This design was run with modified .lib files in place of the original ASAP7 PDK's. Gate delays, capacitances and power were changed (see the excerpt below), so these are not the results of the original ASAP7. The PDK's .lef, .gds and wire RC files are unchanged.

===== config.mk =====
export PLATFORM = asap7
export DESIGN_NAME = pe_state_bank_flat
export DESIGN_NICKNAME = d
export VERILOG_FILES = /design/src/rtl/pe_cfg_pkg.sv /design/src/rtl/pe_state_bank_if.sv /design/src/rtl/pe_cfg_decode.sv /design/src/rtl/pe_state_bank.sv /design/src/flat_wrapper.sv
export SDC_FILE = /design/constraint.sdc
export NUM_CORES = 1
export LEC_CHECK = 0
export BUFFER_PORTS_ARGS = -buffer_cell BUFx3_ASAP7_75t_R
export CORE_MARGIN = 2
export CORE_UTILIZATION = 43
export CORNER = TC
export CTS_CLUSTER_DIAMETER = 5
export DETAILED_ROUTE_END_ITERATION = 16
export PLACE_DENSITY_LB_ADDON = 0.08
export SYNTH_ARGS = -nofsm -noshare
export SYNTH_HDL_FRONTEND = slang
export SYNTH_SLANG_ARGS = --single-unit
export TC_NLDM_LIB_FILES = /design/modified/asap7sc7p5t_AO_RVT_TT_nldm_211120.lib /design/modified/asap7sc7p5t_INVBUF_RVT_TT_nldm_220122.lib /design/modified/asap7sc7p5t_OA_RVT_TT_nldm_211120.lib /design/modified/asap7sc7p5t_SIMPLE_RVT_TT_nldm_211120.lib /design/modified/asap7sc7p5t_SEQ_RVT_TT_nldm_220123.lib
export TNS_END_PERCENT = 1

===== constraint.sdc =====
# times in ps, capacitances in fF
create_clock -name clk -period 915 [get_ports clk]
set_input_delay 183 -clock clk [delete_from_list [all_inputs] [get_ports clk]]
set_output_delay 183 -clock clk [all_outputs]
set_load 5 [all_outputs]

===== src/rtl/pe_cfg_pkg.sv =====
`default_nettype none
// ============================================================================
//  pe_cfg_pkg
//  Shared address map, control-bit positions and FSM encoding for the
//  per-PE double-buffered configuration bank.
//  Revision: 1.0  initial release
// ============================================================================
package pe_cfg_pkg;

    // Fixed word addresses at the bottom of the map
    localparam int ADDR_LAYER_NO = 0;
    localparam int ADDR_CTRL     = 1;
    localparam int ACT_BASE      = 4;

    // Control register bit positions
    localparam int CTRL_COMMIT  = 0;
    localparam int CTRL_CLR_ERR = 1;

    // Commit FSM encoding
    localparam logic [0:0] ST_IDLE = 1'b0;
    localparam logic [0:0] ST_PEND = 1'b1;

    // Field selected by a decoded address
    typedef enum logic [2:0] {
        FLD_NONE     = 3'd0,
        FLD_LAYER_NO = 3'd1,
        FLD_CTRL     = 3'd2,
        FLD_ACT      = 3'd3,
        FLD_COL      = 3'd4,
        FLD_WOFF     = 3'd5
    } cfg_field_e;

    // act_no has max_layers entries; col_dim / w_mem_offset have one fewer
    function automatic int col_base(input int max_layers);
        return ACT_BASE + max_layers;
    endfunction

    function automatic int woff_base(input int max_layers);
        return col_base(max_layers) + max_layers - 1;
    endfunction

    function automatic int addr_end(input int max_layers);
        return woff_base(max_layers) + max_layers - 1;
    endfunction

endpackage
`default_nettype wire


===== src/rtl/pe_state_bank_if.sv =====
`default_nettype none
// ============================================================================
//  pe_state_bank_if
//  Configuration write (valid/ready) and readback bus of a PE state bank.
//  Revision: 1.0  initial release
// ============================================================================
interface pe_state_bank_if #(
    parameter int ADDR_W = 6,
    parameter int DATA_W = 16
) ();
    logic              cfg_wr_valid;
    logic              cfg_wr_ready;
    logic [ADDR_W-1:0] cfg_wr_addr;
    logic [DATA_W-1:0] cfg_wr_data;
    logic              cfg_rd_valid;
    logic [ADDR_W-1:0] cfg_rd_addr;
    logic [DATA_W-1:0] cfg_rd_data;
    logic              cfg_rd_data_valid;

    // Host / configuration master side
    modport master (
        output cfg_wr_valid, cfg_wr_addr, cfg_wr_data, cfg_rd_valid, cfg_rd_addr,
        input  cfg_wr_ready, cfg_rd_data, cfg_rd_data_valid
    );

    // State bank side
    modport slave (
        input  cfg_wr_valid, cfg_wr_addr, cfg_wr_data, cfg_rd_valid, cfg_rd_addr,
        output cfg_wr_ready, cfg_rd_data, cfg_rd_data_valid
    );
endinterface
`default_nettype wire


===== src/rtl/pe_cfg_decode.sv =====
`default_nettype none
// ============================================================================
//  pe_cfg_decode
//  Combinational word-address decode into {field, index, hit}; one copy
//  serves the write path and one the read path.
//  Revision: 1.0  initial release
// ============================================================================
module pe_cfg_decode
    import pe_cfg_pkg::*;
#(
    parameter int MAX_LAYERS = 8,
    parameter int LNO_W      = 3,
    parameter int ADDR_W     = 6
) (
    input  wire logic [ADDR_W-1:0] addr_i,
    output cfg_field_e             field_o,
    output logic [LNO_W-1:0]       idx_o,
    output logic                   hit_o
);

    localparam logic [31:0] C_LNO  = 32'(ADDR_LAYER_NO);
    localparam logic [31:0] C_CTRL = 32'(ADDR_CTRL);
    localparam logic [31:0] C_ACT  = 32'(ACT_BASE);
    localparam logic [31:0] C_COL  = 32'(col_base(MAX_LAYERS));
    localparam logic [31:0] C_WOFF = 32'(woff_base(MAX_LAYERS));
    localparam logic [31:0] C_END  = 32'(addr_end(MAX_LAYERS));

    logic [31:0] w_addr;
    assign w_addr = {{(32-ADDR_W){1'b0}}, addr_i};

    // Range-compare the address against each region of the map
    always_comb begin
        field_o = FLD_NONE;
        idx_o   = '0;
        hit_o   = 1'b0;
        if (w_addr == C_LNO) begin
            field_o = FLD_LAYER_NO;
            hit_o   = 1'b1;
        end else if (w_addr == C_CTRL) begin
            field_o = FLD_CTRL;
            hit_o   = 1'b1;
        end else if (w_addr >= C_ACT && w_addr < C_COL) begin
            field_o = FLD_ACT;
            idx_o   = LNO_W'(w_addr - C_ACT);
            hit_o   = 1'b1;
        end else if (w_addr >= C_COL && w_addr < C_WOFF) begin
            field_o = FLD_COL;
            idx_o   = LNO_W'(w_addr - C_COL);
            hit_o   = 1'b1;
        end else if (w_addr >= C_WOFF && w_addr < C_END) begin
            field_o = FLD_WOFF;
            idx_o   = LNO_W'(w_addr - C_WOFF);
            hit_o   = 1'b1;
        end
    end

endmodule
`default_nettype wire


===== src/rtl/pe_state_bank.sv =====
`default_nettype none
// ============================================================================
//  pe_state_bank
//  Double-buffered per-PE layer configuration: writes land in a shadow bank,
//  a commit copies it to the active bank once the datapath is idle, and the
//  active entries for the current layer are presented as registered outputs.
//  Revision: 1.0  initial release
// ============================================================================
module pe_state_bank
    import pe_cfg_pkg::*;
#(
    parameter int MAX_LAYERS = 8,
    parameter int LNO_W      = 3,
    parameter int ACT_W      = 6,
    parameter int COL_W      = 6,
    parameter int WOFF_W     = 10,
    parameter int ADDR_W     = 6,
    parameter int DATA_W     = 16
) (
    input  wire logic              clk,
    input  wire logic              rst_n,
    input  wire logic [5:0]        pe_idx_i,
    pe_state_bank_if.slave         cfg,
    input  wire logic              dp_busy_i,
    output logic                   commit_done_o,
    output logic                   cfg_err_o,
    input  wire logic [LNO_W-1:0]  layer_idx_i,
    output logic [LNO_W-1:0]       layer_no_o,
    output logic [ACT_W-1:0]       in_act_no_o,
    output logic [ACT_W-1:0]       out_act_no_o,
    output logic [COL_W-1:0]       col_dim_o,
    output logic [WOFF_W-1:0]      w_mem_offset_o
);

    // Shadow bank (written by config port)
    logic [LNO_W-1:0]  sh_ln_q;
    logic [ACT_W-1:0]  sh_act_q  [MAX_LAYERS];
    logic [COL_W-1:0]  sh_col_q  [MAX_LAYERS-1];
    logic [WOFF_W-1:0] sh_woff_q [MAX_LAYERS-1];

    // Active bank (drives the PE)
    logic [LNO_W-1:0]  ac_ln_q;
    logic [ACT_W-1:0]  ac_act_q  [MAX_LAYERS];
    logic [COL_W-1:0]  ac_col_q  [MAX_LAYERS-1];
    logic [WOFF_W-1:0] ac_woff_q [MAX_LAYERS-1];

    logic [0:0]        state_q, state_d;
    logic              err_q, err_d;
    logic              done_q, done_d;
    logic              rd_valid_q;
    logic [DATA_W-1:0] rd_data_q;
    logic [DATA_W-1:0] w_rd_value;

    cfg_field_e        w_wr_field, w_rd_field;
    logic [LNO_W-1:0]  w_wr_idx, w_rd_idx;
    logic              w_wr_hit, w_rd_hit;

    pe_cfg_decode #(.MAX_LAYERS(MAX_LAYERS), .LNO_W(LNO_W), .ADDR_W(ADDR_W)) u_wr_dec (
        .addr_i  (cfg.cfg_wr_addr),
        .field_o (w_wr_field),
        .idx_o   (w_wr_idx),
        .hit_o   (w_wr_hit)
    );

    pe_cfg_decode #(.MAX_LAYERS(MAX_LAYERS), .LNO_W(LNO_W), .ADDR_W(ADDR_W)) u_rd_dec (
        .addr_i  (cfg.cfg_rd_addr),
        .field_o (w_rd_field),
        .idx_o   (w_rd_idx),
        .hit_o   (w_rd_hit)
    );

    logic w_wr_ready, w_wr_fire, w_commit_req, w_clr_req, w_commit_go, w_ln_ok, w_err_set;
    logic [31:0] w_ln32, w_li32;

    assign w_wr_ready   = (state_q == ST_IDLE);
    assign w_wr_fire    = cfg.cfg_wr_valid && w_wr_ready;
    assign w_commit_req = w_wr_fire && (w_wr_field == FLD_CTRL) && cfg.cfg_wr_data[CTRL_COMMIT];
    assign w_clr_req    = w_wr_fire && (w_wr_field == FLD_CTRL) && cfg.cfg_wr_data[CTRL_CLR_ERR];
    assign w_commit_go  = (state_q == ST_PEND) && !dp_busy_i;
    assign w_ln32       = {{(32-LNO_W){1'b0}}, sh_ln_q};
    assign w_li32       = {{(32-LNO_W){1'b0}}, layer_idx_i};
    assign w_ln_ok      = (w_ln32 != 32'd0) && (w_ln32 <= 32'(MAX_LAYERS-1));
    assign w_err_set    = (w_wr_fire && !w_wr_hit) || (cfg.cfg_rd_valid && !w_rd_hit)
                        || (w_commit_go && !w_ln_ok);

    // pe_idx only labels simulation messages; upper data bits are don't-care
    logic w_unused;
    assign w_unused = ^{pe_idx_i, cfg.cfg_wr_data};

    assign cfg.cfg_wr_ready      = w_wr_ready;
    assign cfg.cfg_rd_data       = rd_data_q;
    assign cfg.cfg_rd_data_valid = rd_valid_q;
    assign commit_done_o         = done_q;
    assign cfg_err_o             = err_q;

    // Commit FSM, sticky error (clear before set) and commit pulse
    always_comb begin
        state_d = state_q;
        case (state_q)
            ST_IDLE: if (w_commit_req) state_d = ST_PEND;
            ST_PEND: if (!dp_busy_i)   state_d = ST_IDLE;
            default: state_d = ST_IDLE;
        endcase
        err_d = err_q;
        if (w_clr_req) err_d = 1'b0;
        if (w_err_set) err_d = 1'b1;
        done_d = w_commit_go && w_ln_ok;
    end

    // Control state registers
    always_ff @(posedge clk or negedge rst_n) begin
        if (!rst_n) begin
            state_q <= ST_IDLE;
            err_q   <= 1'b0;
            done_q  <= 1'b0;
        end else begin
            state_q <= state_d;
            err_q   <= err_d;
            done_q  <= done_d;
        end
    end

    // Shadow bank update on an accepted write to a data field
    always_ff @(posedge clk or negedge rst_n) begin
        if (!rst_n) begin
            sh_ln_q <= '0;
            for (int i = 0; i < MAX_LAYERS; i++)   sh_act_q[i]  <= '0;
            for (int i = 0; i < MAX_LAYERS-1; i++) sh_col_q[i]  <= '0;
            for (int i = 0; i < MAX_LAYERS-1; i++) sh_woff_q[i] <= '0;
        end else if (w_wr_fire) begin
            case (w_wr_field)
                FLD_LAYER_NO: sh_ln_q             <= cfg.cfg_wr_data[LNO_W-1:0];
                FLD_ACT:      sh_act_q[w_wr_idx]  <= cfg.cfg_wr_data[ACT_W-1:0];
                FLD_COL:      sh_col_q[w_wr_idx]  <= cfg.cfg_wr_data[COL_W-1:0];
                FLD_WOFF:     sh_woff_q[w_wr_idx] <= cfg.cfg_wr_data[WOFF_W-1:0];
                default:      ;
            endcase
        end
    end

    // Whole-bank copy shadow -> active in a single edge on a valid commit
    always_ff @(posedge clk or negedge rst_n) begin
        if (!rst_n) begin
            ac_ln_q <= '0;
            for (int i = 0; i < MAX_LAYERS; i++)   ac_act_q[i]  <= '0;
            for (int i = 0; i < MAX_LAYERS-1; i++) ac_col_q[i]  <= '0;
            for (int i = 0; i < MAX_LAYERS-1; i++) ac_woff_q[i] <= '0;
        end else if (w_commit_go && w_ln_ok) begin
            ac_ln_q   <= sh_ln_q;
            ac_act_q  <= sh_act_q;
            ac_col_q  <= sh_col_q;
            ac_woff_q <= sh_woff_q;
        end
    end

    // Readback mux over the shadow bank; address 1 reports {err, pending}
    always_comb begin
        w_rd_value = '0;
        case (w_rd_field)
            FLD_LAYER_NO: w_rd_value = {{(DATA_W-LNO_W){1'b0}}, sh_ln_q};
            FLD_CTRL:     w_rd_value = {{(DATA_W-2){1'b0}}, err_q, (state_q == ST_PEND)};
            FLD_ACT:      w_rd_value = {{(DATA_W-ACT_W){1'b0}}, sh_act_q[w_rd_idx]};
            FLD_COL:      w_rd_value = {{(DATA_W-COL_W){1'b0}}, sh_col_q[w_rd_idx]};
            FLD_WOFF:     w_rd_value = {{(DATA_W-WOFF_W){1'b0}}, sh_woff_q[w_rd_idx]};
            default:      w_rd_value = '0;
        endcase
    end

    // One-cycle readback pipeline; samples pre-write shadow contents
    always_ff @(posedge clk or negedge rst_n) begin
        if (!rst_n) begin
            rd_valid_q <= 1'b0;
            rd_data_q  <= '0;
        end else begin
            rd_valid_q <= cfg.cfg_rd_valid;
            if (cfg.cfg_rd_valid) rd_data_q <= w_rd_value;
        end
    end

    // Registered per-layer view of the active bank with range guards
    always_ff @(posedge clk or negedge rst_n) begin
        if (!rst_n) begin
            layer_no_o     <= '0;
            in_act_no_o    <= '0;
            out_act_no_o   <= '0;
            col_dim_o      <= '0;
            w_mem_offset_o <= '0;
        end else begin
            layer_no_o     <= ac_ln_q;
            in_act_no_o    <= (w_li32 < 32'(MAX_LAYERS)) ? ac_act_q[layer_idx_i] : '0;
            out_act_no_o   <= (w_li32 + 32'd1 < 32'(MAX_LAYERS))
                              ? ac_act_q[LNO_W'(w_li32 + 32'd1)] : '0;
            col_dim_o      <= (w_li32 < 32'(MAX_LAYERS-1)) ? ac_col_q[layer_idx_i]  : '0;
            w_mem_offset_o <= (w_li32 < 32'(MAX_LAYERS-1)) ? ac_woff_q[layer_idx_i] : '0;
        end
    end

endmodule
`default_nettype wire


===== src/flat_wrapper.sv =====
// flat-port wrapper written by rule: the top's interface ports become plain ports
module pe_state_bank_flat import pe_cfg_pkg::*;
#(
    parameter int MAX_LAYERS = 8,
    parameter int LNO_W      = 3,
    parameter int ACT_W      = 6,
    parameter int COL_W      = 6,
    parameter int WOFF_W     = 10,
    parameter int ADDR_W     = 6,
    parameter int DATA_W     = 16
)
  (clk, rst_n, pe_idx_i, dp_busy_i, commit_done_o, cfg_err_o, layer_idx_i, layer_no_o, in_act_no_o, out_act_no_o, col_dim_o, w_mem_offset_o, cfg_cfg_wr_valid, cfg_cfg_wr_addr, cfg_cfg_wr_data, cfg_cfg_rd_valid, cfg_cfg_rd_addr, cfg_cfg_wr_ready, cfg_cfg_rd_data, cfg_cfg_rd_data_valid);
  pe_state_bank_if #(.ADDR_W(ADDR_W), .DATA_W(DATA_W)) cfg_i ();
  input  wire logic clk;
  input  wire logic rst_n;
  input  wire logic [5:0] pe_idx_i;
  input  wire logic dp_busy_i;
  output logic commit_done_o;
  output logic cfg_err_o;
  input  wire logic [LNO_W-1:0] layer_idx_i;
  output logic [LNO_W-1:0] layer_no_o;
  output logic [ACT_W-1:0] in_act_no_o;
  output logic [ACT_W-1:0] out_act_no_o;
  output logic [COL_W-1:0] col_dim_o;
  output logic [WOFF_W-1:0] w_mem_offset_o;
  input wire logic [$bits(cfg_i.cfg_wr_valid)-1:0] cfg_cfg_wr_valid;
  input wire logic [$bits(cfg_i.cfg_wr_addr)-1:0] cfg_cfg_wr_addr;
  input wire logic [$bits(cfg_i.cfg_wr_data)-1:0] cfg_cfg_wr_data;
  input wire logic [$bits(cfg_i.cfg_rd_valid)-1:0] cfg_cfg_rd_valid;
  input wire logic [$bits(cfg_i.cfg_rd_addr)-1:0] cfg_cfg_rd_addr;
  output wire logic [$bits(cfg_i.cfg_wr_ready)-1:0] cfg_cfg_wr_ready;
  output wire logic [$bits(cfg_i.cfg_rd_data)-1:0] cfg_cfg_rd_data;
  output wire logic [$bits(cfg_i.cfg_rd_data_valid)-1:0] cfg_cfg_rd_data_valid;
  assign cfg_i.cfg_wr_valid = cfg_cfg_wr_valid;
  assign cfg_i.cfg_wr_addr = cfg_cfg_wr_addr;
  assign cfg_i.cfg_wr_data = cfg_cfg_wr_data;
  assign cfg_i.cfg_rd_valid = cfg_cfg_rd_valid;
  assign cfg_i.cfg_rd_addr = cfg_cfg_rd_addr;
  assign cfg_cfg_wr_ready = cfg_i.cfg_wr_ready;
  assign cfg_cfg_rd_data = cfg_i.cfg_rd_data;
  assign cfg_cfg_rd_data_valid = cfg_i.cfg_rd_data_valid;
  pe_state_bank #(.MAX_LAYERS(MAX_LAYERS), .LNO_W(LNO_W), .ACT_W(ACT_W), .COL_W(COL_W), .WOFF_W(WOFF_W), .ADDR_W(ADDR_W), .DATA_W(DATA_W)) u_core (.clk(clk), .rst_n(rst_n), .pe_idx_i(pe_idx_i), .cfg(cfg_i), .dp_busy_i(dp_busy_i), .commit_done_o(commit_done_o), .cfg_err_o(cfg_err_o), .layer_idx_i(layer_idx_i), .layer_no_o(layer_no_o), .in_act_no_o(in_act_no_o), .out_act_no_o(out_act_no_o), .col_dim_o(col_dim_o), .w_mem_offset_o(w_mem_offset_o));
endmodule

===== asap7_excerpts/config.mk =====
# Some lines of asap7/config.mk
# A value set with ?= is a default, which the design's own settings replace.
export DONT_USE_CELLS          = *x1p*_ASAP7* *xp*_ASAP7*
export DONT_USE_CELLS          += SDF* ICG*
export IO_PLACER_H             ?= M4
export IO_PLACER_V             ?= M5
export PLACE_DENSITY ?= 0.60
export MIN_ROUTING_LAYER       ?= M2
export MIN_CLK_ROUTING_LAYER   ?= M4
export MAX_ROUTING_LAYER       ?= M7

===== asap7_excerpts/tech.lef =====
# Some lines of asap7/lef/asap7_tech_1x_201209.lef
LAYER M1
  TYPE ROUTING ;
  DIRECTION VERTICAL ;
  PITCH 0.036 ;
  WIDTH 0.018 ;
END M1
LAYER M2
  TYPE ROUTING ;
  DIRECTION HORIZONTAL ;
  WIDTH 0.018 ;
  PITCH 0.045 0.036 ;
END M2
LAYER M3
  TYPE ROUTING ;
  DIRECTION VERTICAL ;
  PITCH 0.036 ;
  WIDTH 0.018 ;
END M3
LAYER M4
  TYPE ROUTING ;
  DIRECTION HORIZONTAL ;
  PITCH 0.048 ;
  WIDTH 0.024 ;
END M4
LAYER M5
  TYPE ROUTING ;
  DIRECTION VERTICAL ;
  PITCH 0.048 ;
  WIDTH 0.024 ;
END M5
LAYER M6
  TYPE ROUTING ;
  DIRECTION HORIZONTAL ;
  PITCH 0.064 ;
  WIDTH 0.032 ;
END M6
LAYER M7
  TYPE ROUTING ;
  DIRECTION VERTICAL ;
  PITCH 0.064 ;
  WIDTH 0.032 ;
  TYPE ROUTING ;
  DIRECTION VERTICAL ;
END M7
# Some lines of asap7/lef/asap7sc7p5t_28_R_1x_220121a.lef
SITE asap7sc7p5t
  CLASS CORE ;
  SIZE 0.054 BY 0.270 ;
END asap7sc7p5t

===== asap7_excerpts/setRC.tcl =====
# Some lines of asap7/setRC.tcl
# kohm/um and fF/um, for estimates until the routed wires are extracted.
set_layer_rc -layer M2 -resistance 4.62311E-02 -capacitance 1.84542E-01
set_layer_rc -layer M3 -resistance 3.63251E-02 -capacitance 1.53955E-01
set_layer_rc -layer M4 -resistance 2.03083E-02 -capacitance 1.89434E-01
set_layer_rc -layer M5 -resistance 1.93005E-02 -capacitance 1.71593E-01
set_layer_rc -layer M6 -resistance 1.18619E-02 -capacitance 1.76146E-01
set_layer_rc -layer M7 -resistance 1.25311E-02 -capacitance 1.47030E-01
set_wire_rc -signal -resistance 3.23151E-02 -capacitance 1.73323E-01
set_wire_rc -clock -resistance 5.13971E-02 -capacitance 1.44549E-01

===== asap7_excerpts/modified/cells.lib =====
/* modified .lib: these are not the original PDK's values */
/* An excerpt, not the whole library; the values are the modified ones that the flow read. It holds,
   for a selection of cell families, the type with the most instances after synthesis (run 1). It
   also covers part of the worst setup path after layout (run 1). Delay tables are given for some
   arcs of that path, cut to the rows and columns near its slews and loads. Of an arc's conditions,
   only those that set its delay on the path are kept. The other tables are samples, cut to their
   first index points. Units and nominal conditions, the same in each file, are given once.
   Everything else is left out. */
/* /design/modified/asap7sc7p5t_AO_RVT_TT_nldm_211120.lib (modified) */
library (asap7sc7p5t_AO_RVT_TT_nldm_211120) {
  delay_model : table_lookup;
  capacitive_load_unit (1,ff);
  leakage_power_unit : "1pW";
  time_unit : "1ps";
  voltage_unit : "1V";
  nom_voltage : 0.7;
  lu_table_template (delay_template_7x7_x1) {
    variable_1 : input_net_transition;
    variable_2 : total_output_net_capacitance;
  }
  cell (AO21x1_ASAP7_75t_R) {
    area : 0.08748;
    leakage_power () {
      value : 127.4;
    }
    pin (Y) {
      direction : output;
      function : "(A1 * A2) + (B)";
    }
    pin (A1) {
      direction : input;
      capacitance : 0.695031;
      rise_capacitance : 0.695031;
      fall_capacitance : 0.684349;
    }
    pin (A2) {
      direction : input;
      capacitance : 0.712525;
      rise_capacitance : 0.712525;
      fall_capacitance : 0.712012;
    }
    pin (B) {
      direction : input;
      capacitance : 0.713421;
      rise_capacitance : 0.705637;
      fall_capacitance : 0.713421;
    }
  }
  cell (AO221x1_ASAP7_75t_R) {
    area : 0.1458;
    pin (Y) {
      direction : output;
      function : "(A1 * A2) + (B1 * B2) + (C)";
      timing () {
        related_pin : "B2";
        timing_sense : positive_unate;
        timing_type : combinational;
        when : "(A1 * !A2 * B1 * !C)";
        cell_rise (delay_template_7x7_x1) {
          index_1 ("10, 20, 40");
          index_2 ("0.72, 1.44, 2.88");
          values ( \
            "24.2716, 28.0543, 34.5778", \
            "26.5079, 30.2756, 36.8124", \
            "30.4751, 34.3286, 40.9227" \
          );
        }
      }
    }
    pin (A1) {
      direction : input;
      capacitance : 0.589888;
      rise_capacitance : 0.581151;
      fall_capacitance : 0.589888;
    }
    pin (A2) {
      direction : input;
      capacitance : 0.547007;
      rise_capacitance : 0.54424;
      fall_capacitance : 0.547007;
    }
    pin (B1) {
      direction : input;
      capacitance : 0.647295;
      rise_capacitance : 0.647056;
      fall_capacitance : 0.647295;
    }
    pin (B2) {
      direction : input;
      capacitance : 0.606193;
      rise_capacitance : 0.606193;
      fall_capacitance : 0.599256;
    }
    pin (C) {
      direction : input;
      capacitance : 0.602073;
      rise_capacitance : 0.594065;
      fall_capacitance : 0.602073;
    }
  }
}
/* /design/modified/asap7sc7p5t_INVBUF_RVT_TT_nldm_220122.lib (modified) */
library (asap7sc7p5t_INVBUF_RVT_TT_nldm_211120) {
  lu_table_template (delay_template_7x7_x1) {
    variable_1 : input_net_transition;
    variable_2 : total_output_net_capacitance;
  }
  cell (BUFx2_ASAP7_75t_R) {
    area : 0.0729;
    leakage_power () {
      value : 177.354;
    }
    pin (Y) {
      direction : output;
      function : "A";
    }
    pin (A) {
      direction : input;
      capacitance : 0.635792;
      rise_capacitance : 0.635792;
      fall_capacitance : 0.635734;
    }
  }
  cell (BUFx6f_ASAP7_75t_R) {
    area : 0.1458;
    pin (Y) {
      direction : output;
      function : "A";
      timing () {
        related_pin : "A";
        timing_sense : positive_unate;
        timing_type : combinational;
        cell_rise (delay_template_7x7_x1) {
          index_1 ("80, 160, 320");
          index_2 ("11.52, 23.04, 46.08");
          values ( \
            "31.9269, 38.5582, 51.4345", \
            "39.7454, 46.3987, 59.2139", \
            "49.9158, 56.7757, 69.5212" \
          );
        }
      }
    }
    pin (A) {
      direction : input;
      capacitance : 1.43142;
      rise_capacitance : 1.43001;
      fall_capacitance : 1.43142;
    }
  }
  cell (INVx1_ASAP7_75t_R) {
    area : 0.04374;
    leakage_power () {
      value : 51.1588;
    }
    pin (Y) {
      direction : output;
      function : "!A";
      timing () {
        related_pin : "A";
        timing_sense : negative_unate;
        timing_type : combinational;
        cell_rise (delay_template_7x7_x1) {
          index_1 ("5, 10");
          index_2 ("0.72, 1.44");
          values ( \
            "7.45972, 10.6286", \
            "9.39531, 12.5452" \
          );
        }
      }
    }
    pin (A) {
      direction : input;
      capacitance : 0.657124;
      rise_capacitance : 0.657124;
      fall_capacitance : 0.656826;
    }
  }
}
/* /design/modified/asap7sc7p5t_OA_RVT_TT_nldm_211120.lib (modified) */
library (asap7sc7p5t_OA_RVT_TT_nldm_211120) {
  lu_table_template (delay_template_7x7_x1) {
    variable_1 : input_net_transition;
    variable_2 : total_output_net_capacitance;
  }
  power_lut_template (power_template_7x7_x1) {
    variable_1 : input_transition_time;
    variable_2 : total_output_net_capacitance;
  }
  cell (OA211x2_ASAP7_75t_R) {
    area : 0.11664;
    pin (Y) {
      direction : output;
      function : "(A1 * B * C) + (A2 * B * C)";
      timing () {
        related_pin : "A2";
        timing_sense : positive_unate;
        timing_type : combinational;
        cell_rise (delay_template_7x7_x1) {
          index_1 ("10, 20, 40, 80");
          index_2 ("1.44, 2.88, 5.76");
          values ( \
            "28.5602, 32.9463, 40.2575", \
            "31.79, 36.2091, 43.5125", \
            "37.7447, 42.1045, 49.4262", \
            "45.9758, 50.4793, 57.9148" \
          );
        }
      }
    }
    pin (A1) {
      direction : input;
      capacitance : 0.697972;
      rise_capacitance : 0.690866;
      fall_capacitance : 0.697972;
    }
    pin (A2) {
      direction : input;
      capacitance : 0.739178;
      rise_capacitance : 0.738811;
      fall_capacitance : 0.739178;
    }
    pin (B) {
      direction : input;
      capacitance : 0.563151;
      rise_capacitance : 0.563151;
      fall_capacitance : 0.554195;
    }
    pin (C) {
      direction : input;
      capacitance : 0.578369;
      rise_capacitance : 0.578369;
      fall_capacitance : 0.566074;
    }
  }
  cell (OA21x2_ASAP7_75t_R) {
    area : 0.10206;
    leakage_power () {
      value : 133.367;
    }
    pin (Y) {
      direction : output;
      function : "(A1 * B) + (A2 * B)";
      internal_power () {
        related_pin : "B";
        when : "(!A1 * A2)";
        rise_power (power_template_7x7_x1) {
          index_1 ("5, 10");
          index_2 ("1.44, 2.88");
          values ( \
            "0.173348, 0.181725", \
            "0.169653, 0.177777" \
          );
        }
      }
    }
    pin (A1) {
      direction : input;
      capacitance : 0.793198;
      rise_capacitance : 0.782417;
      fall_capacitance : 0.793198;
    }
    pin (A2) {
      direction : input;
      capacitance : 0.836394;
      rise_capacitance : 0.835011;
      fall_capacitance : 0.836394;
    }
    pin (B) {
      direction : input;
      capacitance : 0.818895;
      rise_capacitance : 0.818895;
      fall_capacitance : 0.808109;
    }
  }
}
/* /design/modified/asap7sc7p5t_SIMPLE_RVT_TT_nldm_211120.lib (modified) */
library (asap7sc7p5t_SIMPLE_RVT_TT_nldm_211120) {
  lu_table_template (delay_template_7x7_x1) {
    variable_1 : input_net_transition;
    variable_2 : total_output_net_capacitance;
  }
  power_lut_template (power_template_7x7_x1) {
    variable_1 : input_transition_time;
    variable_2 : total_output_net_capacitance;
  }
  cell (AND2x2_ASAP7_75t_R) {
    area : 0.08748;
    leakage_power () {
      value : 121.327;
    }
    pin (Y) {
      direction : output;
      function : "(A * B)";
    }
    pin (A) {
      direction : input;
      capacitance : 0.695989;
      rise_capacitance : 0.695989;
      fall_capacitance : 0.676948;
    }
    pin (B) {
      direction : input;
      capacitance : 0.757904;
      rise_capacitance : 0.757476;
      fall_capacitance : 0.757904;
    }
  }
  cell (AND3x1_ASAP7_75t_R) {
    area : 0.08748;
    pin (Y) {
      direction : output;
      function : "(A * B * C)";
      timing () {
        related_pin : "B";
        timing_sense : positive_unate;
        timing_type : combinational;
        cell_rise (delay_template_7x7_x1) {
          index_1 ("20, 40, 80");
          index_2 ("0.72, 1.44, 2.88");
          values ( \
            "21.3531, 24.3645, 29.5837", \
            "24.5072, 27.6217, 32.9205", \
            "29.2352, 32.3707, 37.7689" \
          );
        }
      }
    }
    pin (A) {
      direction : input;
      capacitance : 0.849247;
      rise_capacitance : 0.848307;
      fall_capacitance : 0.849247;
    }
    pin (B) {
      direction : input;
      capacitance : 0.796342;
      rise_capacitance : 0.796342;
      fall_capacitance : 0.779185;
    }
    pin (C) {
      direction : input;
      capacitance : 0.795298;
      rise_capacitance : 0.795298;
      fall_capacitance : 0.776559;
    }
  }
  cell (AND4x1_ASAP7_75t_R) {
    area : 0.10206;
    pin (Y) {
      direction : output;
      function : "(A * B * C * D)";
      timing () {
        related_pin : "B";
        timing_sense : positive_unate;
        timing_type : combinational;
        cell_rise (delay_template_7x7_x1) {
          index_1 ("10, 20, 40");
          index_2 ("2.88, 5.76");
          values ( \
            "32.563, 42.532", \
            "34.3138, 44.2599", \
            "37.8166, 47.8306" \
          );
        }
      }
    }
    pin (A) {
      direction : input;
      capacitance : 0.856253;
      rise_capacitance : 0.854587;
      fall_capacitance : 0.856253;
    }
    pin (B) {
      direction : input;
      capacitance : 0.79563;
      rise_capacitance : 0.79563;
      fall_capacitance : 0.779283;
    }
    pin (C) {
      direction : input;
      capacitance : 0.790998;
      rise_capacitance : 0.790998;
      fall_capacitance : 0.77197;
    }
    pin (D) {
      direction : input;
      capacitance : 0.817602;
      rise_capacitance : 0.817602;
      fall_capacitance : 0.798915;
    }
  }
  cell (NAND2x1_ASAP7_75t_R) {
    area : 0.08748;
    leakage_power () {
      value : 76.6378;
    }
    pin (Y) {
      direction : output;
      function : "(!A) + (!B)";
      timing () {
        related_pin : "A";
        timing_sense : negative_unate;
        timing_type : combinational;
        cell_rise (delay_template_7x7_x1) {
          index_1 ("5, 10, 20");
          index_2 ("0.72, 1.44");
          values ( \
            "12.3487, 15.8761", \
            "14.3901, 18.0333", \
            "18.7433, 22.3179" \
          );
        }
      }
      internal_power () {
        related_pin : "B";
        rise_power (power_template_7x7_x1) {
          index_1 ("5, 10");
          index_2 ("0.72, 1.44");
          values ( \
            "0.22104, 0.229833", \
            "0.212344, 0.219233" \
          );
        }
      }
    }
    pin (A) {
      direction : input;
      capacitance : 1.13871;
      rise_capacitance : 1.13871;
      fall_capacitance : 1.09707;
    }
    pin (B) {
      direction : input;
      capacitance : 1.13888;
      rise_capacitance : 1.13717;
      fall_capacitance : 1.13888;
    }
  }
  cell (NOR2x1_ASAP7_75t_R) {
    area : 0.08748;
    leakage_power () {
      value : 54.9821;
    }
    pin (Y) {
      direction : output;
      function : "(!A * !B)";
      timing () {
        related_pin : "A";
        timing_sense : negative_unate;
        timing_type : combinational;
        cell_rise (delay_template_7x7_x1) {
          index_1 ("5, 10, 20");
          index_2 ("0.72, 1.44, 2.88");
          values ( \
            "7.40693, 9.64603, 14.0571", \
            "8.60691, 10.8637, 15.2977", \
            "10.5121, 13.0233, 17.4811" \
          );
        }
      }
    }
    pin (A) {
      direction : input;
      capacitance : 1.36185;
      rise_capacitance : 1.31069;
      fall_capacitance : 1.36185;
    }
    pin (B) {
      direction : input;
      capacitance : 1.38336;
      rise_capacitance : 1.38336;
      fall_capacitance : 1.38001;
    }
  }
  cell (OR3x1_ASAP7_75t_R) {
    area : 0.08748;
    leakage_power () {
      value : 67.1748;
    }
    pin (Y) {
      direction : output;
      function : "(A) + (B) + (C)";
      timing () {
        related_pin : "A";
        timing_sense : positive_unate;
        timing_type : combinational;
        cell_rise (delay_template_7x7_x1) {
          index_1 ("5, 10");
          index_2 ("0.72, 1.44");
          values ( \
            "9.97853, 12.2737", \
            "11.2353, 13.5262" \
          );
        }
      }
    }
    pin (A) {
      direction : input;
      capacitance : 0.585594;
      rise_capacitance : 0.585594;
      fall_capacitance : 0.583518;
    }
    pin (B) {
      direction : input;
      capacitance : 0.547531;
      rise_capacitance : 0.536326;
      fall_capacitance : 0.547531;
    }
    pin (C) {
      direction : input;
      capacitance : 0.547815;
      rise_capacitance : 0.535563;
      fall_capacitance : 0.547815;
    }
  }
  cell (TIEHIx1_ASAP7_75t_R) {
    area : 0.04374;
    leakage_power () {
      value : 0.815455;
    }
    pin (H) {
      direction : output;
      function : "1";
    }
  }
  cell (XNOR2x2_ASAP7_75t_R) {
    area : 0.16038;
    leakage_power () {
      value : 172.672;
    }
    pin (Y) {
      direction : output;
      function : "(A * B) + (!A * !B)";
    }
    pin (A) {
      direction : input;
      capacitance : 1.13801;
      rise_capacitance : 1.13302;
      fall_capacitance : 1.13801;
    }
    pin (B) {
      direction : input;
      capacitance : 1.10021;
      rise_capacitance : 1.10021;
      fall_capacitance : 0.977851;
    }
  }
  cell (XOR2x2_ASAP7_75t_R) {
    area : 0.16038;
    pin (Y) {
      direction : output;
      function : "(A * !B) + (!A * B)";
      timing () {
        related_pin : "A";
        timing_sense : negative_unate;
        timing_type : combinational;
        when : "B";
        cell_rise (delay_template_7x7_x1) {
          index_1 ("20, 40, 80");
          index_2 ("2.88, 5.76");
          values ( \
            "31.8384, 36.9164", \
            "35.9092, 40.991", \
            "41.7291, 46.8017" \
          );
        }
      }
    }
    pin (A) {
      direction : input;
      capacitance : 1.07738;
      rise_capacitance : 0.981802;
      fall_capacitance : 1.07738;
    }
    pin (B) {
      direction : input;
      capacitance : 1.13728;
      rise_capacitance : 1.13728;
      fall_capacitance : 1.12827;
    }
  }
}
/* /design/modified/asap7sc7p5t_SEQ_RVT_TT_nldm_220123.lib (modified) */
library (asap7sc7p5t_SEQ_RVT_TT_nldm_220123) {
  lu_table_template (delay_template_7x7) {
    variable_1 : input_net_transition;
    variable_2 : total_output_net_capacitance;
  }
  power_lut_template (passive_power_template_7x1) {
    variable_1 : input_transition_time;
  }
  cell (DFFASRHQNx1_ASAP7_75t_R) {
    area : 0.37908;
    leakage_power () {
      value : 233.73;
    }
    pin (QN) {
      direction : output;
      function : "IQN";
      timing () {
        related_pin : "CLK";
        timing_sense : non_unate;
        timing_type : rising_edge;
        cell_rise (delay_template_7x7) {
          index_1 ("5, 10");
          index_2 ("0.72, 1.44");
          values ( \
            "65.6461, 72.2849", \
            "67.8537, 74.4904" \
          );
        }
      }
    }
    pin (CLK) {
      direction : input;
      capacitance : 0.629543;
      rise_capacitance : 0.629543;
      fall_capacitance : 0.627091;
      internal_power () {
        when : "(!D * !RESETN * !SETN * !QN)";
        rise_power (passive_power_template_7x1) {
          index_1 ("5, 10, 20");
          values ( \
            "0.397851, 0.393521, 0.38625" \
          );
        }
      }
    }
    pin (D) {
      direction : input;
      capacitance : 0.763883;
      rise_capacitance : 0.763883;
      fall_capacitance : 0.759907;
    }
    pin (RESETN) {
      direction : input;
      capacitance : 1.00611;
      rise_capacitance : 1.00611;
      fall_capacitance : 1.00276;
    }
    pin (SETN) {
      direction : input;
      capacitance : 1.46805;
      rise_capacitance : 1.46505;
      fall_capacitance : 1.46805;
    }
    ff (IQN,IQNN) {
      clear : "!SETN";
      clocked_on : "CLK";
      next_state : "!D";
      preset : "!RESETN";
    }
  }
}

Results with the modified .lib:
**Use of the excerpt's cells after synthesis (run 1)**

Instances and area:

| cell type | count | total area (um^2) |
|---|---|---|
| DFFASRHQNx1 | 371 | 140.639 |
| NAND2x1 | 285 | 24.932 |
| OA21x2 | 220 | 22.453 |
| INVx1 | 166 | 7.261 |
| AO21x1 | 153 | 13.384 |
| BUFx2 | 126 | 9.185 |
| AND2x2 | 121 | 10.585 |
| NOR2x1 | 85 | 7.436 |
| OA211x2 | 75 | 8.748 |
| OR3x1 | 65 | 5.686 |
| AND3x1 | 52 | 4.549 |
| AO221x1 | 11 | 1.604 |
| AND4x1 | 6 | 0.612 |
| BUFx6f | 5 | 0.729 |
| XNOR2x2 | 1 | 0.160 |
| XOR2x2 | 1 | 0.160 |
| TIEHIx1 | 1 | 0.044 |
| other types (28) | 275 | 34.861 |
| total | 2019 | 293.029 |

**Slew, load and delay along the final worst setup path (run 1)**

Loads are pin plus wire capacitance. Wire resistance can move a delay away from a plain table lookup.

- Path kind: input -> register
- Arrival at the input port: 183.0 ps

Arc by arc:

| cell type | pins | transitions | wire delay to the input (ps) | input transition (ps) | output load (fF) | arc delay (ps) |
|---|---|---|---|---|---|---|
| BUFx3 | A to Y | fall to fall | 0.1 | 0.3 | 11.74 | 21.1 |
| XOR2x2 | A to Y | fall to rise | 3.7 | 30.3 | 4.76 | 37.1 |
| AND3x1 | B to Y | rise to rise | 0.3 | 21.8 | 1.53 | 24.9 |
| OA31x2 | A1 to Y | rise to rise | 0.2 | 16.6 | 46.35 | 113.7 |
| BUFx6f | A to Y | rise to rise | 32.2 | 261.6 | 22.83 | 51.4 |
| OA211x2 | A2 to Y | rise to rise | 3.2 | 38.0 | 0.68 | 34.8 |
| AO221x1 | B2 to Y | rise to rise | 0.0 | 17.4 | 0.95 | 27.1 |
| AND4x1 | B to Y | rise to rise | 0.1 | 16.2 | 3.89 | 36.5 |
| OA31x2 | A1 to Y | rise to rise | 1.7 | 37.6 | 1.03 | 39.0 |

- Arrival time: 610.1 ps
- Required time: 969.5 ps
- Slack: 359.4 ps

Results with the modified .lib:
==> results of run 1 <==
-- cells by family (layout without fill, tap and decap cells) --
kind of cell / after synthesis / count (layout)
compound gates: 665 / 665
simple gates: 648 / 648
flops: 371 / 371
buf+inv: 331 / 393
other cells: 2 / 377
xor+xnor: 2 / 2
-- state kept, by name (all words and copies together) (netlist names), 10 cells and up --
| name | cells |
|---|---|
| u_core.w_mem_offset_o | 10 |
| u_core.sh_act_q | 48 |
| u_core.ac_woff_q | 70 |
| u_core.sh_woff_q | 70 |
| u_core.cfg.cfg_rd_data | 10 |
| u_core.ac_col_q | 42 |
| u_core.ac_act_q | 48 |
| u_core.sh_col_q | 42 |
-- how the worst min path moves through the flow --
stage / to / cells past startpoint / slack [ps] / startpoint
floorplan: u_core.layer_no_o[1] / 1 / 65 / u_core.ac_ln_q[1]
finish: u_core.layer_no_o[1] / 1 / 60 / u_core.ac_ln_q[1]
global route: u_core.layer_no_o[1] / 1 / 63 / u_core.ac_ln_q[1]
CTS: u_core.layer_no_o[2] / 1 / 62 / u_core.ac_ln_q[2]
global placement: u_core.layer_no_o[2] / 1 / 67 / u_core.ac_ln_q[2]
detailed placement: u_core.layer_no_o[2] / 1 / 68 / u_core.ac_ln_q[2]
-- through the flow --
stage	setup slack (ps)	power (mW)	hold slack, ps	cell area (um^2)	cells
final	359.4	2.059	60.16	341.1	2697
after global routing	361.9	2.099	63.15	341.1	2697
after CTS	376.8	2.062	61.84	340.2	2695
after detailed placement	293.9	1.114	67.94	312.5	2569
after global placement	295.2	1.112	67.28	312.5	2569
after floorplan	461.9	1.061	64.56	309.4	2394
-- worst reg2reg max path: stages, from the launching register on --
cell and delay, ps:
DFFASRHQNx1 96, AND3x1 82, OR2x2 47, INVx4 37, BUFx10 65, AND2x2 80
AOI21x1 13
-- power by group through the flow --
stage / clock network [mW] / logic, mW / registers [mW]
finish: 0.951 / 0.312 / 0.796
CTS: 0.956 / 0.310 / 0.796
floorplan: 0 / 0.264 / 0.797
global placement: 0 / 0.307 / 0.805
detailed placement: 0 / 0.309 / 0.805
global route: 0.976 / 0.324 / 0.799
-- layout by cell type (no fill, tap or decap), types with 4 or more instances in the layout --
| master | Yosys | layout |
|---|---|---|
| DFFASRHQNx1 | 371 | 371 |
| TIEHIx1 | 1 | 371 |
| NAND2x1 | 285 | 285 |
| OA21x2 | 220 | 220 |
| INVx1 | 166 | 165 |
| AO21x1 | 153 | 152 |
| AND2x2 | 121 | 121 |
| BUFx3 | 25 | 87 |
| AOI21x1 | 85 | 85 |
| NOR2x1 | 85 | 85 |
| OA211x2 | 75 | 75 |
| OAI21x1 | 73 | 73 |
| OR3x1 | 65 | 65 |
| BUFx16f | 0 | 60 |
| AND3x1 | 52 | 52 |
| INVx2 | 1 | 14 |
| AO31x2 | 14 | 14 |
| INVx4 | 0 | 13 |
| AO221x1 | 11 | 11 |
| AND5x1 | 10 | 10 |
| OR2x2 | 9 | 9 |
| INVx3 | 1 | 9 |
| BUFx8 | 0 | 9 |
| BUFx2 | 126 | 8 |
| CKINVDCx8 | 0 | 7 |
| AO32x1 | 6 | 6 |
| AND4x1 | 6 | 6 |
| OA31x2 | 6 | 6 |
| INVx5 | 1 | 6 |
| AOI211x1 | 6 | 6 |
| TIELOx1 | 1 | 6 |
| OAI22x1 | 4 | 4 |
| OR4x1 | 4 | 4 |
| AO211x2 | 4 | 4 |
| BUFx10 | 0 | 4 |
| BUFx6f | 5 | 4 |
-- synth_stat cells, types with 3 or more instances --
library cell / instances / share of area, %
AND2x2: 121 / 3.6
AND3x1: 52 / 1.6
AND4x1: 6 / 0.21
AND5x1: 10 / 0.40
AO211x2: 4 / 0.32
AO21x1: 153 / 4.6
AO221x1: 11 / 0.55
AO31x2: 14 / 1.1
AO32x1: 6 / 0.24
AOI211x1: 6 / 0.36
AOI21x1: 85 / 3.4
BUFx12f: 3 / 0.27
BUFx2: 126 / 3.1
BUFx3: 25 / 0.75
BUFx4f: 3 / 0.12
BUFx6f: 5 / 0.25
DFFASRHQNx1: 371 / 48
INVx1: 166 / 2.5
NAND2x1: 285 / 8.5
NAND2x2: 3 / 0.15
NOR2x1: 85 / 2.5
OA211x2: 75 / 3.0
OA21x2: 220 / 7.7
OA22x2: 3 / 0.15
OA31x2: 6 / 0.45
OAI21x1: 73 / 2.9
OAI22x1: 4 / 0.20
OR2x2: 9 / 0.27
OR3x1: 65 / 1.9
OR4x1: 4 / 0.14
-- per-layer routing --
layer / wire length (um) / vias to the layer above / part of all wire (%)
M7: 0 / - / 0
M6: 1 / 0 / 0.013
M5: 133 / 2 / 1.8
M4: 810 / 139 / 11
M3: 3426 / 1279 / 45
M2: 3186 / 11930 / 42
M1: - / 7156 / -
-- cell type report --
cell class,instances,area [um^2]
clock buffer,77,21.40
clock inverter,49,6.313
fill,3568,333.5
inverter,169,7.538
multi-input combinational,1315,131.6
sequential,371,140.6
tap,241,7.028
tie,377,16.49
timing repair buffer,98,10.12
==> load_flow_metrics.sql, run 1 <==
INSERT INTO impl_metrics (metric_group, metric, value, unit) VALUES
('clocking', 'cts_sinks', '371', ''),
('timing', 'final.min_clock_period', '555.6', 'ps'),
('clocking', 'tritoncts', 'done', ''),
('global_route', 'grtUsagem4', '3.007', '%'),
('placed_design', 'placement.io_buffers', '74', ''),
('synthesis', 'synth_compound_area_share', '25.10', '%'),
('synthesis', 'syn-mean-instance-area', '0.1451', 'um^2'),
('route', 'drc', '0', ''),
('floorplanning', 'die_area', '906.3', 'um^2'),
('global_route', 'grt_start_max_net_pins', '131', ''),
('synthesis', 'postSynthRegisterBits', '371', ''),
('critical_path', 'critPathArrivalTime', '610', 'ps'),
('global_route', 'grt_overflow_total', '0', ''),
('placed_design', 'place_congestion', '0.5686', ''),
('route', 'detailedRoute.firstPassIterationCount', '4', ''),
('final_layout', 'drive_gt1_share', '28.05', '%'),
('floorplanning', 'die_y', '30.10', 'um'),
('final_layout', 'number_of_antenna_cells_inserted', '0', ''),
('power_and_ir_drop', 'power.share.sequential', '38.7', '%'),
('timing', 'grt_setup_unrepaired', 'false', ''),
('power_and_ir_drop', 'power.net_switching', '558.4', 'uW'),
('route', 'num_vias', '20510', ''),
('global_route', 'grt_pass1_wl', '11000', 'um'),
('power_and_ir_drop', 'cell_int_power', '1.500', 'mW'),
('route', 'avgViaCountPerCell', '7.604', ''),
('power_and_ir_drop', 'cellLeakagePower', '241.2', 'nW'),
('critical_path', 'crit_cells', '9', ''),
('critical_path', 'critical-path-top-delay-family', 'compound AO/OA/AOI/OAI gates', ''),
('critical_path', 'crit_path_max_incr_delay', '114', 'ps'),
('critical_path', 'type_of_destination_of_the_critical_path', 'register', ''),
('run_status', 'outcome', 'finished, final reports clean', ''),
('global_route', 'grtUsagem3', '18.02', '%'),
('critical_path', 'worstPathCellList', 'BUFx3 -> XOR2x2 -> AND3x1 -> OA31x2 -> BUFx6f -> OA211x2 -> AO221x1 -> AND4x1 -> OA31x2', ''),
('critical_path', 'launching_instance_or_port_of_the_critical_path', 'cfg_cfg_rd_addr[3]', ''),
('clocking', 'postCtsHoldBufs', '0', ''),
('critical_path', 'crit-reg2reg-capture', 'u_core.ac_act_q[3]', ''),
('timing', 'hold_viol', '0', ''),
('timing', 'timing.max_slew.rel_slack', '18.12', '%'),
('clocking', 'post_cts_resize_count', '0', ''),
('timing', 'slew_violations', '0', ''),
('timing', 'setup_violations', '0', ''),
('critical_path', 'critical-path-slowest-cell', 'OA31x2', ''),
('synthesis', 'proportion_of_synthesized_chip_area_in_sequential_cells', '47.99', '%'),
('floorplanning', 'floorplan.core_area', '674.6', 'um^2'),
('synthesis', 'synth_warnings', '1', ''),
('global_route', 'busiest_layer', 'M2', ''),
('critical_path', 'timing.reg2reg.setup_slack', '459', 'ps'),
('synthesis', 'combinational_family_with_the_most_area_after_synthesis', 'compound AO/OA/AOI/OAI gates', ''),
('final_layout', 'layout.core_utilization', '50.56', '%'),
('clocking', 'clkLatencyLatePin', '84', 'ps'),
('floorplanning', 'start_util', '43.43', '%'),
('global_route', 'grt_util_m2', '25.75', '%'),
('critical_path', 'critical_path.n_buffers_inverters', '2', ''),
('power_and_ir_drop', 'pwr-share-clk', '46.2', '%'),
('clocking', 'clock-root-buffer', 'BUFx8', ''),
('synthesis', 'ys_async_sr_fraction', '100.0', '%'),
('critical_path', 'worstPathMaxFanout', '32', ''),
('synthesis', 'count_of_distinct_cell_types_in_the_synthesized_netlist', '45', ''),
('critical_path', 'critical_path.reg2reg.startpoint', 'u_core.sh_ln_q[2]', ''),
('critical_path', 'critical-path-top-cell-by-count', 'OA31x2', ''),
('final_layout', 'layout.nets', '2442', ''),
('route', 'routed_wire_length_per_instance', '2.802', 'um'),
('timing', 'tightest_slew', '262.0', 'ps'),
('placed_design', 'post-dp-hpwl', '4761', 'um'),
('flow_run', 'maxCapViolCount', '0', ''),
('critical_path', 'criticalPathCategory', 'input pin to register', ''),
('floorplanning', 'io-pin-count', '93', ''),
('timing', 'timing.final.crit_share', '60.72', '%'),
('route', 'finalWirelength', '7558', 'um'),
('critical_path', 'crit_end', 'u_core.cfg.cfg_rd_data[3]', ''),
('power_and_ir_drop', 'power_density', '6036', 'mW/mm^2');
(Power assumes the default switching activity.)
==> inputs of run 2 (changes only) <==
Clock period 915 ps to 570 ps, I/O delays scaled along.
Results with the modified .lib:
==> run 2 against run 1 <==
Effect of this change: sequential share of layout area down 0.32 points; global-route usage fell by 0.088 points; worst setup slack got worse by 240 ps; non-clock buffer count grew 18; register-to-register slack worse by 330 ps; clock power rose by 58%; cell count up 0.30%; first-iteration DRC count fell by 0.75%; via count decreased by 0.47%; core utilization is 0.39 points higher; power is 59% higher; sequential power up 61%; critical path type is now register to register.
==> load_flow_metrics.sql, run 2 (synthesis gave the netlist of run 1 again) <==
INSERT INTO impl_metrics (metric_group, metric, value, unit) VALUES
('critical_path', 'critical_path.reg2reg.startpoint', 'u_core.state_q', ''),
('final_layout', 'filler_cell_count', '3521', ''),
('timing', 'upper_clock_frequency_limit', '2244', 'MHz'),
('clocking', 'post_cts_resize_count', '0', ''),
('final_layout', 'layout_common_cells', '371 x DFFASRHQNx1, 371 x TIEHIx1, 285 x NAND2x1, 220 x OA21x2, 165 x INVx1', ''),
('route', 'wl_m4', '855', 'um'),
('route', 'num_vias', '20410', ''),
('critical_path', 'crit-reg2reg-capture', 'u_core.ac_act_q[22]', ''),
('timing', 'setup_violations', '0', ''),
('final_layout', 'area.growth.synth_to_final', '17.32', '%'),
('timing', 'grt_setup_unrepaired', 'false', ''),
('critical_path', 'r2r_cells', '6', ''),
('power_and_ir_drop', 'cellLeakagePower', '246.7', 'nW'),
('power_and_ir_drop', 'share_comb_of_total_power', '15.3', '%'),
('route', 'initialDrtViolationCount', '532', ''),
('floorplanning', 'start_util', '43.43', '%'),
('route', 'finalWirelength', '7504', 'um'),
('final_layout', 'number_of_antenna_cells_inserted', '0', ''),
('route', 'detailedRoute.firstPassIterationCount', '4', ''),
('clocking', 'total_number_of_h_tree_levels', '2', ''),
('clocking', 'postCtsHoldBufs', '0', ''),
('clocking', 'clkLatencyLatePin', '94', 'ps'),
('floorplanning', 'die-width', '30.10', 'um'),
('timing', 'timing.final.crit_share', '78.18', '%'),
('route', 'wl_m3', '3360', 'um'),
('floorplanning', 'floorplan.core_area', '674.6', 'um^2'),
('run_status', 'outcome', 'finished, final reports clean', ''),
('floorplanning', 'die_area', '906.3', 'um^2'),
('timing', 'post-route-worst-setup-slack', '124.4', 'ps'),
('placed_design', 'placement.io_buffers', '74', ''),
('critical_path', 'type_of_destination_of_the_critical_path', 'register', ''),
('min_path', 'min-delay-path-class', 'input pin to async pin', ''),
('timing', 'hold_viol', '0', ''),
('final_layout', 'layout.core_utilization', '50.96', '%'),
('placed_design', 'pre_cts_ws', '82.18', 'ps'),
('critical_path', 'critPathArrivalTime', '506', 'ps'),
('placed_design', 'post-dp-hpwl', '4964', 'um'),
('floorplanning', 'io-pin-count', '93', ''),
('global_route', 'grt_start_max_net_pins', '140', ''),
('final_layout', 'drive_gt1_share', '28.29', '%'),
('route', 'routed_wire_length_per_instance', '2.774', 'um'),
('critical_path', 'criticalPathCategory', 'register to register', ''),
('global_route', 'number_of_global_route_vias_before_repair', '17450', ''),
('global_route', 'grt_overflow_total', '0', ''),
('clocking', 'tritoncts', 'done', ''),
('timing', 'slew_violations', '0', ''),
('power_and_ir_drop', 'power.share.sequential', '39.0', '%'),
('power_and_ir_drop', 'vdd_drop_max', '3.764', 'mV'),
('power_and_ir_drop', 'power.switching_fraction', '28.13', '%'),
('power_and_ir_drop', 'power.net_switching', '921.0', 'uW'),
('route', 'avgViaCountPerCell', '7.546', ''),
('clocking', 'cts_max_path_buffers', '3', ''),
('route', 'route.antenna.remaining_nets', '0', ''),
('timing', 'timing.max_slew.rel_slack', '6.462', '%'),
('floorplanning', 'num_rows', '96', ''),
('critical_path', 'cp-start-kind', 'register', ''),
('clocking', 'cts_sinks', '371', ''),
('timing', 'final.min_clock_period', '445.6', 'ps'),
('power_and_ir_drop', 'cell_int_power', '2.353', 'mW'),
('timing', 'fin_skew', '12.58', 'ps'),
('route', 'drc', '0', ''),
('global_route', 'grt_pass1_wl', '10970', 'um'),
('placed_design', 'place_congestion', '0.5675', ''),
('critical_path', 'worstPathMaxFanout', '61', ''),
('power_and_ir_drop', 'pwr-share-clk', '45.7', '%'),
('clocking', 'clock-root-buffer', 'BUFx8', ''),
('route', 'wirelength_m2', '3141', 'um'),
('flow_run', 'maxCapViolCount', '0', ''),
('final_layout', 'largest_registers', 'u_core.ac_woff_q x70, u_core.sh_woff_q x70', ''),
('critical_path', 'timing.reg2reg.setup_slack', '124', 'ps'),
('timing', 'fin_setup_tns', '0', 'ps'),
('floorplanning', 'die_y', '30.10', 'um'),
('clocking', 'cts_setup_buffers', '0', ''),
('clocking', 'clk_transition_reported_paths', '10', 'ps'),
('global_route', 'total_global_routing_track_utilization', '9.758', '%'),
('power_and_ir_drop', 'power_density', '9523', 'mW/mm^2'),
('clocking', 'cts_inserted_buffers', '61', ''),
('critical_path', 'crit_required', '630', 'ps'),
('final_layout', 'layout.nets', '2453', ''),
('timing', 'tightest_slew', '299.3', 'ps');
## run 2: worst max-delay path, cell delays in order, from the launching register on
cell and delay (ps):
DFFASRHQNx1 97, OR2x2 47, OR2x2 33, BUFx10 29, BUFx24 29, NAND2x1 54
OA21x2 32
## run 2: worst max path at each step
stage | slack [ps] | startpoint | to | cells after the start
finish | 124 | u_core.state_q | u_core.ac_act_q[22] | 6
global route | 133 | u_core.state_q | u_core.ac_act_q[7] | 6
CTS | 164 | u_core.state_q | u_core.sh_act_q[3] | 5
detailed placement | 82 | cfg_cfg_rd_addr[0] | u_core.cfg.cfg_rd_data[3] | 8
global placement | 85 | cfg_cfg_rd_addr[0] | u_core.cfg.cfg_rd_data[3] | 8
floorplan | 186 | cfg_cfg_wr_addr[0] | u_core.sh_col_q[12] | 10
## run 2: power groups by stage
| stage | Clock (mW) | Combinational (mW) | Sequential, mW |
|---|---|---|---|
| 2_1_floorplan | 0 | 0.424 | 1.28 |
| 3_3_place_gp | 0 | 0.494 | 1.29 |
| 3_5_place_dp | 0 | 0.496 | 1.29 |
| 4_1_cts | 1.50 | 0.498 | 1.28 |
| 5_1_grt | 1.54 | 0.520 | 1.28 |
| 6_report | 1.50 | 0.501 | 1.28 |
## run 2: metal layers
metal	vias up	part of all wire, %	GRT usage, %
M1	7175	-	-
M2	11830	42	25.77
M3	1254	45	17.84
M4	152	11	2.998
M5	0	1.9	1.519
M6	0	0	0
M7	-	0	0
## run 2: final cells by class
class                   count  area (um^2)  share of cell area, %
clock inverters            51        9.083                  2.642
inverters                 169        7.538                  2.193
well taps                 241        7.028                  2.044
multi-input cells        1315        131.6                  38.28
repair buffers            116        12.28                  3.571
clock buffers              65        19.13                  5.565
tie cells                 377        16.49                  4.797
flip-flops and latches    371        140.6                  40.91
## run 2: per-stage QoR
step,instances,total power [mW],instance area [um^2],hold slack [ps]
2_1_floorplan,2394,1.703,309.4,64.56
3_3_place_gp,2586,1.787,314.2,67.58
3_5_place_dp,2586,1.789,314.2,66.77
4_1_cts,2702,3.279,342.5,9.100
5_1_grt,2705,3.341,343.8,6.180
6_report,2705,3.274,343.8,11.66
==> inputs of run 3 (changes only) <==
Clock period 570 ps to 390 ps, I/O delays scaled along.
Results with the modified .lib:
==> run 3 against run 2 <==
Effect of this change: clock skew fell by 3.3 ps; combinational power rose by 49%; clock power rose by 49%; cell area up 1.3%; fmax grew 15%; critical path type unchanged; highest routed layer unchanged; critical endpoint is now u_core.ac_woff_q[20]; count of clock-buffer cells in the layout up 14.
==> load_flow_metrics.sql, run 3 (synthesis gave the netlist of run 1 again) <==
INSERT INTO impl_metrics (metric_group, metric, value, unit) VALUES
('run_status', 'outcome', 'finished, final reports clean', ''),
('floorplanning', 'die_y', '30.10', 'um'),
('route', 'num_vias', '20930', ''),
('final_layout', 'layout.core_utilization', '51.60', '%'),
('critical_path', 'r2r_cells', '6', ''),
('min_path', 'hold_end', 'u_core.state_q', ''),
('timing', 'fin_setup_tns', '0', 'ps'),
('floorplanning', 'die_area', '906.3', 'um^2'),
('critical_path', 'critical_path.reg2reg.startpoint', 'u_core.sh_ln_q[0]', ''),
('min_path', 'whs_path_depth', '2', ''),
('min_path', 'hold_path.startpoint', 'dp_busy_i', ''),
('final_layout', 'layout.nets', '2520', ''),
('global_route', 'grt_overflow_total', '0', ''),
('route', 'detailedRoute.firstPassIterationCount', '7', ''),
('final_layout', 'layout_common_cells', '371 x DFFASRHQNx1, 371 x TIEHIx1, 285 x NAND2x1, 220 x OA21x2, 165 x INVx1', ''),
('critical_path', 'type_of_destination_of_the_critical_path', 'register', ''),
('global_route', 'grt_pass1_wl', '11140', 'um'),
('timing', 'hold_viol', '0', ''),
('placed_design', 'standard_cell_area_after_detailed_placement', '321.0', 'um^2'),
('timing', 'tightest_slew', '293.2', 'ps'),
('global_route', 'number_of_global_route_vias_before_repair', '17900', ''),
('route', 'finalWirelength', '7524', 'um'),
('floorplanning', 'io-pin-count', '93', ''),
('timing', 'final.min_clock_period', '386.3', 'ps'),
('final_layout', 'area.growth.synth_to_final', '18.81', '%'),
('timing', 'timing.final.crit_share', '99.04', '%'),
('final_layout', 'seq_cell_area', '140.6', 'um^2'),
('floorplanning', 'floorplan.core_area', '674.6', 'um^2'),
('placed_design', 'placement.io_buffers', '74', ''),
('route', 'drc', '0', ''),
('timing', 'slew_violations', '0', ''),
('critical_path', 'cp-start-kind', 'register', ''),
('clocking', 'cts_sinks', '371', ''),
('power_and_ir_drop', 'p_total', '4.857', 'mW'),
('clocking', 'total_number_of_h_tree_levels', '3', ''),
('final_layout', 'multi_input_area', '131.6', 'um^2'),
('power_and_ir_drop', 'vdd_drop_max', '5.568', 'mV'),
('final_layout', 'drive_gt1_share', '30.13', '%'),
('critical_path', 'critPathArrivalTime', '441', 'ps'),
('flow_run', 'maxCapViolCount', '0', ''),
('placed_design', 'post-dp-hpwl', '5278', 'um'),
('final_layout', 'filler_cell_count', '3553', ''),
('global_route', 'total_global_routing_track_utilization', '9.904', '%'),
('critical_path', 'crit-reg2reg-capture', 'u_core.ac_woff_q[20]', ''),
('clocking', 'clock-root-buffer', 'BUFx8', ''),
('clocking', 'tritoncts', 'done', ''),
('timing', 'upper_clock_frequency_limit', '2589', 'MHz'),
('floorplanning', 'start_util', '43.43', '%'),
('timing', 'grt_setup_unrepaired', 'false', ''),
('critical_path', 'criticalPathCategory', 'register to register', ''),
('route', 'routed_wire_length_per_instance', '2.716', 'um'),
('route', 'route.antenna.remaining_nets', '0', ''),
('clocking', 'cts_inserted_buffers', '67', ''),
('power_and_ir_drop', 'cellLeakagePower', '262.6', 'nW'),
('clocking', 'clk_transition_reported_paths', '10', 'ps'),
('final_layout', 'number_of_antenna_cells_inserted', '0', ''),
('clocking', 'clkLatencyLatePin', '82', 'ps'),
('placed_design', 'place_congestion', '0.5943', ''),
('final_layout', 'stdcell_area', '348.1', 'um^2'),
('final_layout', 'largest_registers', 'u_core.ac_woff_q x70, u_core.sh_woff_q x70', ''),
('timing', 'setup_violations', '0', ''),
('critical_path', 'worstPathMaxFanout', '44', ''),
('critical_path', 'timing.reg2reg.setup_slack', '4', 'ps'),
('route', 'initialDrtViolationCount', '593', ''),
('floorplanning', 'die-width', '30.10', 'um'),
('timing', 'timing.max_slew.rel_slack', '8.387', '%'),
('clocking', 'cts_max_path_buffers', '3', ''),
('min_path', 'min-delay-path-class', 'input pin to register', ''),
('route', 'avgViaCountPerCell', '7.556', ''),
('critical_path', 'crit_required', '444', 'ps'),
('floorplanning', 'num_rows', '96', ''),
('power_and_ir_drop', 'power_density', '13950', 'mW/mm^2'),
('timing', 'fin_skew', '9.250', 'ps'),
('global_route', 'grt_start_max_net_pins', '90', '');
-- run 3: area by class of cell --
class | instances | area share (%)
clock inverter | 41 | 1.390
inverter | 169 | 2.165
multi-input combinational | 1315 | 37.80
sequential | 371 | 40.40
timing repair buffer | 177 | 5.164
clock buffer | 79 | 6.332
tap | 241 | 2.019
tie | 377 | 4.737
-- run 3: where the power goes --
part	total (mW)	internal [mW]	switching [mW]
combinational	0.746	0.374	0.372
clock	2.23	1.45	0.785
sequential	1.88	1.73	0.142
total	4.86	3.56	1.30
-- run 3: metal layers --
metal	GRT usage (%)	up-vias	routed length (um)
M4	2.871	150	794
M3	17.40	1305	3289
M6	0	0	0
M2	27.11	12170	3281
M7	0	-	0
M5	1.628	0	159
M1	-	7307	-
-- run 3: worst max-delay path, cell delays in order (launching register included) --
cell and delay, ps:
DFFASRHQNx1 98, AND3x1 31, OR2x2 32, INVx4 37
BUFx10 37, NAND2x1 40, OA21x2 30
-- run 3: worst max path at each step --
stage / start / to / slack [ps] / cells past startpoint
finish: u_core.sh_ln_q[0] / u_core.ac_woff_q[20] / 4 / 6
floorplan: u_core.state_q / u_core.sh_act_q[1] / 25 / 7
global route: u_core.state_q / u_core.ac_woff_q[53] / 6 / 6
detailed placement: cfg_cfg_rd_addr[0] / u_core.cfg.cfg_rd_data[4] / -3 / 9
CTS: u_core.sh_ln_q[0] / u_core.ac_woff_q[61] / 34 / 6
global placement: cfg_cfg_rd_addr[0] / u_core.cfg.cfg_rd_data[3] / 3 / 9
-- run 3: what timing repair did --
item | CTS | global route
endpoints found under the hold margin | 47 | 1
gates resized for setup | 0 | 0
setup buffers | 0 | 0
hold buffers | 2 | 1
-- run 3: per-stage QoR --
stage | cells | worst slack (ps) | hold slack, ps
2_1_floorplan | 2394 | 25.04 | 50.91
3_3_place_gp | 2647 | 3.385 | 67.04
3_5_place_dp | 2647 | -2.636 | 67.90
4_1_cts | 2769 | 33.87 | 0.01370
5_1_grt | 2770 | 5.559 | 5.833
6_report | 2770 | 3.745 | 11.44
